## config.mk

```make
export PLATFORM = asap7
export DESIGN_NAME = uart_rx_deframer
export DESIGN_NICKNAME = d
export VERILOG_FILES = /design/src/rtl/uart_rx_deframer.sv
export SDC_FILE = /design/constraint.sdc
export NUM_CORES = 1
export LEC_CHECK = 0
export BUFFER_PORTS_ARGS = -buffer_cell BUFx2_ASAP7_75t_R
export CAP_MARGIN = 0
export CORE_ASPECT_RATIO = 0.5
export CORE_MARGIN = 2
export CORE_UTILIZATION = 49
export CORNER = BC
export DETAILED_ROUTE_END_ITERATION = 10
export GPL_ROUTABILITY_DRIVEN = 0
export PLACE_DENSITY = 0.72
export SETUP_SLACK_MARGIN = 2.0
export SLEW_MARGIN = 10
export SYNTH_ARGS = -nofsm -noshare
export SYNTH_HDL_FRONTEND = slang
export SYNTH_SLANG_ARGS = --single-unit
```

## constraint.sdc

```tcl
# times in ps, capacitances in fF
create_clock -name clk -period 140 [get_ports clk]
set_input_delay 35 -clock clk [delete_from_list [all_inputs] [get_ports clk]]
set_output_delay 35 -clock clk [all_outputs]
set_load 1 [all_outputs]
```

## src/rtl/uart_rx_deframer.sv

```systemverilog
// UART receive deframer: synchronises rx_in, samples each bit mid-period and
// reassembles start/8-data/parity/stop frames into a byte with status flags.
`timescale 1ns/1ps
module uart_rx_deframer #(
  parameter int CLKS_PER_BIT = 1,
  parameter bit PARITY_ODD   = 1'b0,
  parameter int SYNC_STAGES  = 2
) (
  input  logic       clk,
  input  logic       rst,
  input  logic       rx_in,
  output logic [7:0] rx_data,
  output logic       rx_valid,
  output logic       parity_err,
  output logic       frame_err,
  output logic       rx_busy
);

  localparam int CW = $clog2(CLKS_PER_BIT) + 1;
  localparam logic [CW-1:0] HALF = CW'((CLKS_PER_BIT - 1) / 2);
  localparam logic [CW-1:0] LAST = CW'(CLKS_PER_BIT - 1);
  localparam bit ONE_CLK = (CLKS_PER_BIT == 1);

  typedef enum logic [2:0] {
    IDLE      = 3'd0,
    START     = 3'd1,
    DATA      = 3'd2,
    PARITY    = 3'd3,
    STOP      = 3'd4,
    WAIT_HIGH = 3'd5
  } state_t;

  state_t                 state;
  logic [CW-1:0]          cnt;
  logic [2:0]             idx;
  logic [7:0]             shift_reg;
  logic                   parity_bit;
  logic [SYNC_STAGES-1:0] sync;
  logic                   rx_s;

  function automatic logic parity_of(input logic [7:0] d);
    return ^d;
  endfunction

  assign rx_s = sync[SYNC_STAGES-1];

  // Input synchroniser chain, preset to the idle-high line level.
  always_ff @(posedge clk) begin
    if (rst) begin
      sync <= '1;
    end else begin
      sync <= SYNC_STAGES'({sync, rx_in});
    end
  end

  // Frame FSM with registered outputs.
  always_ff @(posedge clk) begin
    if (rst) begin
      state      <= IDLE;
      cnt        <= '0;
      idx        <= 3'd0;
      shift_reg  <= 8'h00;
      parity_bit <= 1'b0;
      rx_data    <= 8'h00;
      rx_valid   <= 1'b0;
      parity_err <= 1'b0;
      frame_err  <= 1'b0;
      rx_busy    <= 1'b0;
    end else begin
      rx_valid <= 1'b0;
      case (state)
        IDLE: begin
          if (!rx_s) begin
            state   <= START;
            cnt     <= '0;
            rx_busy <= 1'b1;
          end
        end
        START: begin
          if (cnt != HALF) begin
            cnt <= cnt + CW'(1);
          end else if (ONE_CLK) begin
            // One clock per bit: the low seen in IDLE already was the start
            // bit, so this cycle carries data bit 0.
            shift_reg[0] <= rx_s;
            idx          <= 3'd1;
            cnt          <= '0;
            state        <= DATA;
          end else if (!rx_s) begin
            state <= DATA;
            cnt   <= '0;
            idx   <= 3'd0;
          end else begin
            state   <= IDLE;
            rx_busy <= 1'b0;
          end
        end
        DATA: begin
          if (cnt != LAST) begin
            cnt <= cnt + CW'(1);
          end else begin
            shift_reg[idx] <= rx_s;
            cnt            <= '0;
            if (idx == 3'd7) begin
              state <= PARITY;
            end else begin
              idx <= idx + 3'd1;
            end
          end
        end
        PARITY: begin
          if (cnt != LAST) begin
            cnt <= cnt + CW'(1);
          end else begin
            parity_bit <= rx_s;
            cnt        <= '0;
            state      <= STOP;
          end
        end
        STOP: begin
          if (cnt != LAST) begin
            cnt <= cnt + CW'(1);
          end else begin
            rx_data    <= shift_reg;
            parity_err <= parity_of(shift_reg) ^ parity_bit ^ PARITY_ODD;
            frame_err  <= ~rx_s;
            rx_valid   <= 1'b1;
            cnt        <= '0;
            if (rx_s) begin
              state   <= IDLE;
              rx_busy <= 1'b0;
            end else begin
              state <= WAIT_HIGH;
            end
          end
        end
        WAIT_HIGH: begin
          if (rx_s) begin
            state   <= IDLE;
            rx_busy <= 1'b0;
          end
        end
        default: begin
          state   <= IDLE;
          cnt     <= '0;
          rx_busy <= 1'b0;
        end
      endcase
    end
  end

endmodule

```

==> results of run 1 <==
[area by class of cell]
type	count	area (um2)
fill	194	13.3
inverter	24	1.11
tap	32	0.933
timing repair buffer	45	4.05
sequential	29	8.50
clock buffer	7	0.554
clock inverter	1	0.0729
multi-input combinational	90	9.96
[layer usage]
layer  GRT usage  wire length (um)
M6             0                 0
M4        0.0185                28
M2        0.0902               147
M3        0.0719               150
M5        0.0121                 6
M7             0                 0
[worst max-delay path by stage]
stage / to / cells after the start / slack, ps / from
final: parity_err$_SDFFE_PP0P_ / 6 / -8 / state[2]$_SDFFE_PP0P_
after global routing: parity_err$_SDFFE_PP0P_ / 6 / -10 / state[2]$_SDFFE_PP0P_
after CTS: parity_err$_SDFFE_PP0P_ / 6 / -6 / state[2]$_SDFFE_PP0P_
after detailed placement: parity_err$_SDFFE_PP0P_ / 6 / -18 / state[2]$_SDFFE_PP0P_
after global placement: parity_err$_SDFFE_PP0P_ / 6 / -17 / state[2]$_SDFFE_PP0P_
after floorplan: shift_reg[1]$_SDFFE_PP0P_ / 5 / -16 / state[0]$_SDFFE_PP0P_
[power groups by stage]
stage | Clock, W | Combinational (W) | Sequential [W]
2_1_floorplan | 0 | 0.0000364 | 0.000332
3_3_place_gp | 0 | 0.0000492 | 0.000333
3_5_place_dp | 0 | 0.0000495 | 0.000333
4_1_cts | 0.000195 | 0.0000534 | 0.000320
5_1_grt | 0.000206 | 0.0000559 | 0.000321
6_report | 0.000192 | 0.0000537 | 0.000321
[placed cells by master (no fill, tap or decap), types with 2 or more instances in the layout]
cell type  synthesis  routed
AND2x2             4       4
OA21x2             6       6
NAND2x1           21      21
INVx1             22      22
XNOR2x2            4       4
XOR2x2             2       2
NOR2x1             6       5
BUFx6f             3       5
BUFx3              0      28
OR4x1              3       3
DFFHQNx1          29      26
OA211x2           19      19
XNOR2x1            3       3
DFFHQNx2           0       3
OR3x1              5       5
BUFx2              4      18
AO21x1             4       4
INVx3              0       3
AND3x1             3       2
[repair_timing]
action	4_1_cts	5_1_grt
cloned	2	0
endpoints found under the setup margin	22	27
setup buffers	4	1
pin swaps	5	1
resized for setup	5	8
[kinds of logic after synthesis]
group / synth area share
AND/OR/NAND/NOR: 0.215
AO/OA/AOI/OAI: 0.191
buffers and inverters: 0.0914
flip-flops: 0.427
XOR/XNOR: 0.0752
[through the flow]
stage	hold WS, ps	power, W	area, um2	utilization
2_1_floorplan	29.7	0.000368	19.9	-
3_3_place_gp	30.7	0.000382	23.4	0.608
3_5_place_dp	30.8	0.000382	23.4	0.608
4_1_cts	9.28	0.000568	24.9	0.647
5_1_grt	8.03	0.000582	25.2	0.654
6_report	9.72	0.000567	25.2	0.654
==> flow_summary.toml, run 1 <==
[outcome]
status = "complete, but fails checks"
violations = "negative setup slack"

[finish]
area_delta_synth_final_pct = 27.3
layout-drive-gt1-share = 0.510
stdcell_count = 228
fin_nets = 198
n_antenna_cell = 0

[global_routing]
grt_usage = 0.0395
grt_pass1_vias = 1240
grt_overflow = 0
grt_max_degree = 26
grt_pass1_wl_um = 551

[sta]
post-route-min-period_ps = 148
finalMaxSlewViolations = 0
clock.fmax_ghz = 6.75
setup_violations = 21
finalHoldViolCount = 0
finalSetupTns_ps = -83.1
tightest_slew_ps = 39.6
fin_crit_sh = 1.06
slew_headroom = 0.876
skew_ps = 2.97
fin_ws_ps = -8.08
rsz0062_at_grt = "true"

[synthesis]
synth_common_cells = "DFFHQNx1, INVx1, NAND2x1"
ys_seq_elements = 29
syn-instance-count = 150
netlist_area_um2 = 19.8
yosys_warnings = 1
synth.avg_cell_area_um2 = 0.132
synth_fp_nets = 153
yosysTopAreaCell = "DFFHQNx1"
synthTopCellsByArea = "DFFHQNx1, OA211x2, NAND2x1"
synth_ff_type = "DFFHQNx1"
synth_top_area_frac = 0.427
synth_seq_area_share = 0.427
synth_most_common_cell = "DFFHQNx1"
async_flop_share = 0
ys_types = 26

[worst_setup_path]
cp.buffers_inverters = 3
crit_chain = "BUFx3 > INVx3 > AND3x4 > BUFx6f > OA21x2 > OA21x2"
worstReg2RegEnd = "parity_err$_SDFFE_PP0P_"
required_ps = 169
rr_startpoint = "state[2]$_SDFFE_PP0P_"
slowest_stage = "DFFHQNx1"
rrSetupSlack_ps = -8
cpLargestDelayFamily = "flip-flops"
r2r_cells = 6
path_common_cell = "OA21x2"
cpPeakStageDelay_ps = 48
arrival_ps = 177
endpoint_kind = "flop"
critical_path_class = "flop to flop"
crit_path_start_kind = "flop"
crit_fanout = 5

[routing]
avgViaCountPerCell = 6.06
drc = 0
drt_iter0_drc = 14
vias = 1381
dr.pass1.iters = 3
ant_nets = 0
wire_per_inst_um = 1.46
wl_um = 333

[clock_network]
clock-sinks = 29
cts_tree = "done"
numCtsBuffers = 5
cts-root-buf = "BUFx2"
worstSkewPairLatency_ps = 37
cts.clk_slew.worst_paths_ps = 22
hold_buffers = 0
h-tree-depth = 2
clock_tree.buffer_depth = 2

[pwr]
p_leak_nw = 19.4
internal_power_w = 0.000424
clkPwrFrac = 0.339
sequentialPowerShare = 0.566
pwr_density_cell_nw_per_um2 = 22500
sw_frac_of_total = 0.252
ir_drop_mv = 6.68
pwr-share-comb = 0.095
p_sw_w = 0.000143

[place]
dp_cells = 213
hpwl_um = 243
place_ws_ps = -18.5
numPortBuffers = 14

[worst_hold_path]
worstHoldPathCells = 2
whs_endpoint = "sync[0]$_SDFF_PP1_"
hp-class = "primary input to flop"
hold_start = "rx_in"

[floorplanning]
die_w_um = 13.0
rows = 16
ios = 15
core_um2 = 38.5
die_area_um2 = 110
die_h_um = 8.49
initial_core_util = 0.514

[job]
cap_violations = 0
No activity file was read; power rests on OpenSTA's default activity.
==> run 2: changes to the inputs <==
Settings changed: MAX_ROUTING_LAYER set to M5.
==> run 2 against run 1 <==
The run still ends with negative setup slack unresolved. Largest cell class unchanged. Worst hold slack lost 0.20 ps. Combinational power grew 2%. Critical path type unchanged. Total power is essentially flat. Setup slack is essentially flat. Die area is the same. Clock skew shrank 0.37 ps.
==> flow_summary.toml, run 2 (same netlist as run 1, synthesis figures left out) <==
[outcome]
status = "complete, but fails checks"
violations = "negative setup slack"

[finish]
nFillCells = 200
final-seq-area_um2 = 8.50
final_cell_mix = "BUFx3, DFFHQNx1, INVx1"
fin_nets = 200
n_antenna_cell = 0
fin_util = 0.657
area_delta_synth_final_pct = 27.8
final_common_cell = "BUFx3"
stdcell_area_um2 = 25.3
multi_input_area_um2 = 9.96
layout-drive-gt1-share = 0.515

[clock_network]
cts.clk_slew.worst_paths_ps = 21
cts_tree = "done"
clock_tree.buffer_depth = 2
numCtsBuffers = 5
cts-root-buf = "BUFx2"
h-tree-depth = 2
worstSkewPairLatency_ps = 37
clock-sinks = 29

[worst_setup_path]
crit_path_start_kind = "flop"
arrival_ps = 178
required_ps = 170
endpoint_kind = "flop"
r2r_cells = 6
critical_path_class = "flop to flop"
crit_fanout = 5

[place]
dpl_cell_area_um2 = 23.4
numPortBuffers = 14
hpwl_um = 243
place_ws_ps = -18.5

[floorplanning]
die_w_um = 13.0
ios = 15
die_area_um2 = 110
core_um2 = 38.5
rows = 16
die_h_um = 8.49
initial_core_util = 0.514

[routing]
drt_iter0_drc = 35
avgViaCountPerCell = 6.07
drc = 0
wire_per_inst_um = 1.46
wl_m2_um = 143
dr.pass1.iters = 4
wl_m3_um = 149
wl_m4_um = 33
ant_nets = 0
wl_um = 335
vias = 1395

[pwr]
p_sw_w = 0.000141
ir_drop_mv = 5.62
clkPwrFrac = 0.336
pwr_density_cell_nw_per_um2 = 22400
pwr-share-comb = 0.097
p_leak_nw = 19.4
sequentialPowerShare = 0.567
sw_frac_of_total = 0.249
power.total_w = 0.000566
internal_power_w = 0.000425

[sta]
rsz0062_at_grt = "true"
fin_ws_ps = -8.06
post-route-min-period_ps = 148
tightest_slew_ps = 41.2
finalHoldViolCount = 0
skew_ps = 2.60
fin_crit_sh = 1.06
setup_violations = 21
finalMaxSlewViolations = 0
fin_hold_ws_ps = 9.53
slew_headroom = 0.871
clock.fmax_ghz = 6.75

[global_routing]
grt_usage = 0.0508
grt_max_degree = 26
grt_pass1_vias = 1276
grt_overflow = 0
grt_pass1_wl_um = 555

[worst_hold_path]
hp-class = "primary input to flop"
worstHoldPathCells = 2

[job]
cap_violations = 0
==> run 2: cell types whose count changed in the layout (fill, tap and decap cells not counted) <==
cell and delta:
BUFx3 +4, BUFx4f +1, NAND2x1 -1, BUFx6f -2, NAND2x2 +1, NOR2x1 +1
BUFx2 -1, NOR2x2 -1
==> run 2: power by group through the flow <==
stage / registers (W) / clock network [W] / logic (W)
final: 0.000321 / 0.000190 / 0.0000549
after CTS: 0.000320 / 0.000191 / 0.0000523
after detailed placement: 0.000333 / 0 / 0.0000496
after floorplan: 0.000332 / 0 / 0.0000364
after global placement: 0.000333 / 0 / 0.0000492
after global routing: 0.000321 / 0.000206 / 0.0000573
==> run 2: what timing repair did <==
item / 4_1_cts / 5_1_grt
hold buffers: 0 / 0
endpoints found under the setup margin: 22 / 29
cloned: 2 / 1
resized for setup: 4 / 9
pin swaps: 2 / 7
setup buffers: 3 / 3
==> run 2: final cells by class <==
type	count	area share
Clock inverter	1	0.00288
Inverter	24	0.0438
Timing Repair Buffer	47	0.164
Tap cell	32	0.0369
Multi-Input combinational cell	90	0.394
Clock buffer	7	0.0219
Sequential cell	29	0.336
==> run 2: metrics by stage <==
stage | TNS, ps | std cells
after global placement | -187 | 213
after floorplan | -159 | 150
after detailed placement | -213 | 213
after CTS | -96.0 | 226
final | -106 | 230
after global routing | -179 | 230
==> run 2: path summary, 6_finish.rpt <==
kind	startpoint	endpoint	slack, ps
hold reg to reg	sync[0]$_SDFF_PP1_	sync[1]$_SDFF_PP1_	31
setup reg to reg	state[1]$_SDFFE_PP0P_	shift_reg[0]$_SDFFE_PP0P_	-8
setup / recovery	state[1]$_SDFFE_PP0P_	shift_reg[0]$_SDFFE_PP0P_	-8
hold / removal	rx_in	sync[0]$_SDFF_PP1_	10
==> run 2: metal layers <==
layer | part of all wire | track usage | vias up
M7 | 0 | - | -
M2 | 0.43 | 0.0880 | 730
M1 | - | - | 585
M4 | 0.099 | 0.0175 | 9
M3 | 0.44 | 0.0719 | 71
M5 | 0.024 | 0.0129 | 0
M6 | 0 | - | 0
==> run 2: worst max-delay path: stages (launching register included) <==
cell,delay (ps)
DFFHQNx1,43
BUFx6f,18
INVx3,6
AND5x2,27
AO21x2,14
AO21x1,13
OA211x2,19
==> run 3: changes to the inputs <==
==> constraint.sdc (replaced) <==
# times in ps, capacitances in fF
create_clock -name clk -period 140 [get_ports clk]
set_input_delay 14 -clock clk [delete_from_list [all_inputs] [get_ports clk]]
set_output_delay 14 -clock clk [all_outputs]
set_load 1 [all_outputs]
==> run 3 against run 2 <==
The run still ends with negative setup slack unresolved. Routed wire length increased by 0.60%. Final area down 0.29%. Worst hold slack got worse by 0.054 ps. Combinational power is 4.2% lower. Die area did not move. Clock skew fell by 0.22 ps. First-iteration DRC count unchanged.
==> flow_summary.toml, run 3 (same netlist as run 1, synthesis figures left out) <==
[outcome]
status = "complete, but fails checks"
violations = "negative setup slack"

[floorplanning]
ios = 15
die_w_um = 13.0
die_area_um2 = 110
die_h_um = 8.49
core_um2 = 38.5
rows = 16
initial_core_util = 0.514

[global_routing]
grt_usage = 0.0539
grt_pass1_vias = 1254
grt_max_degree = 26
grt_pass1_wl_um = 571
grt_overflow = 0

[sta]
finalHoldViolCount = 0
finalMaxSlewViolations = 0
tightest_slew_ps = 39.4
rsz0062_at_grt = "true"
fin_ws_ps = -9.63
fin_crit_sh = 1.07
skew_ps = 2.38
post-route-min-period_ps = 150
slew_headroom = 0.877
finalSetupTns_ps = -81.1
setup_violations = 21
clock.fmax_ghz = 6.68

[worst_setup_path]
endpoint_kind = "flop"
rrSetupSlack_ps = -10
crit_path_start_kind = "flop"
required_ps = 177
arrival_ps = 186
critical_path_class = "flop to flop"
crit_fanout = 4

[finish]
stdcell_count = 226
stdcell_area_um2 = 25.2
n_antenna_cell = 0
area_delta_synth_final_pct = 27.4
final_cell_mix = "DFFHQNx1, BUFx2, INVx1"
fin_util = 0.655
final_common_cell = "DFFHQNx1"
layout-drive-gt1-share = 0.495
fin_nets = 196

[routing]
ant_nets = 0
drt_iter0_drc = 35
wire_per_inst_um = 1.49
vias = 1385
avgViaCountPerCell = 6.13
wl_m3_um = 148
drc = 0
dr.pass1.iters = 2
wl_um = 337
wl_m4_um = 37
wl_m2_um = 140

[pwr]
power.total_w = 0.000637
ir_drop_mv = 6.23
p_leak_nw = 19.1
pwr_density_cell_nw_per_um2 = 25300

[clock_network]
numCtsBuffers = 5
clock-sinks = 29
cts-root-buf = "BUFx2"
cts.clk_slew.worst_paths_ps = 20
worstSkewPairLatency_ps = 36
cts_tree = "done"
h-tree-depth = 2
clock_tree.buffer_depth = 2

[place]
numPortBuffers = 14
dpl_cell_area_um2 = 23.2
dp_cells = 210
hpwl_um = 246

[worst_hold_path]
hp-class = "primary input to flop"

[job]
cap_violations = 0
==> run 3: cell types whose count changed in the layout (fill, tap and decap cells not counted), sizes merged <==
cell | previous run | this run
BUF | 54 | 51
INV | 25 | 24
==> run 3: path summary, 6_finish.rpt <==
| kind | startpoint | end | cells past startpoint |
|---|---|---|---|
| worst max-delay path | state[0]$_SDFFE_PP0P_ | shift_reg[0]$_SDFFE_PP0P_ | 5 |
| worst min-delay path | rst | idx[0]$_SDFFE_PP0P_ | 4 |
| worst max register to register | state[0]$_SDFFE_PP0P_ | shift_reg[0]$_SDFFE_PP0P_ | 5 |
| worst min register to register | sync[0]$_SDFF_PP1_ | sync[1]$_SDFF_PP1_ | 1 |
==> run 3: layout make-up <==
| type | count | area (um2) |
|---|---|---|
| fillers | 206 | 13.3 |
| multi-input cells | 90 | 9.96 |
| flip-flops and latches | 29 | 8.47 |
| repair buffers | 43 | 3.83 |
| inverters | 24 | 1.11 |
| well taps | 32 | 0.933 |
| clock buffers | 8 | 0.904 |
==> run 3: critical path, stage by stage (launching register included) <==
cell and delay [ps]:
DFFHQNx2 52, BUFx6f 18, AND5x2 19, AO21x2 19, AO21x1 15, OA211x2 26
==> run 3: report_power, final <==
part	internal [W]	switching, W	leakage [nW]	total, W
logic	0.0000285	0.0000240	13.6	0.0000526
registers	0.000316	0.00000428	4.76	0.000320
clock network	0.000153	0.000112	0.718	0.000264
total	0.000497	0.000140	19.1	0.000637
==> run 3: metrics by stage <==
stage / hold WS, ps / setup WS, ps
4_1_cts: 0.712 / -7.65
5_1_grt: 9.50 / -11.3
6_report: 9.47 / -9.63
2_1_floorplan: 8.73 / -15.9
3_3_place_gp: 28.5 / -14.0
3_5_place_dp: 28.5 / -14.7
==> run 3: repair_timing <==
action	in CTS	in global routing
hold buffers	3	1
setup endpoints to repair	20	22
setup buffers	1	0
hold endpoints to repair	4	1
pin swaps	1	9
cloned	2	1
gates resized for setup	9	2
==> run 3: per-layer routing <==
layer | up-vias | part of all wire | GRT usage
M6 | 0 | 0 | -
M5 | 0 | 0.033 | 0.0168
M1 | 574 | - | -
M2 | 732 | 0.42 | 0.0882
M3 | 68 | 0.44 | 0.0777
M7 | - | 0 | -
M4 | 11 | 0.11 | 0.0196
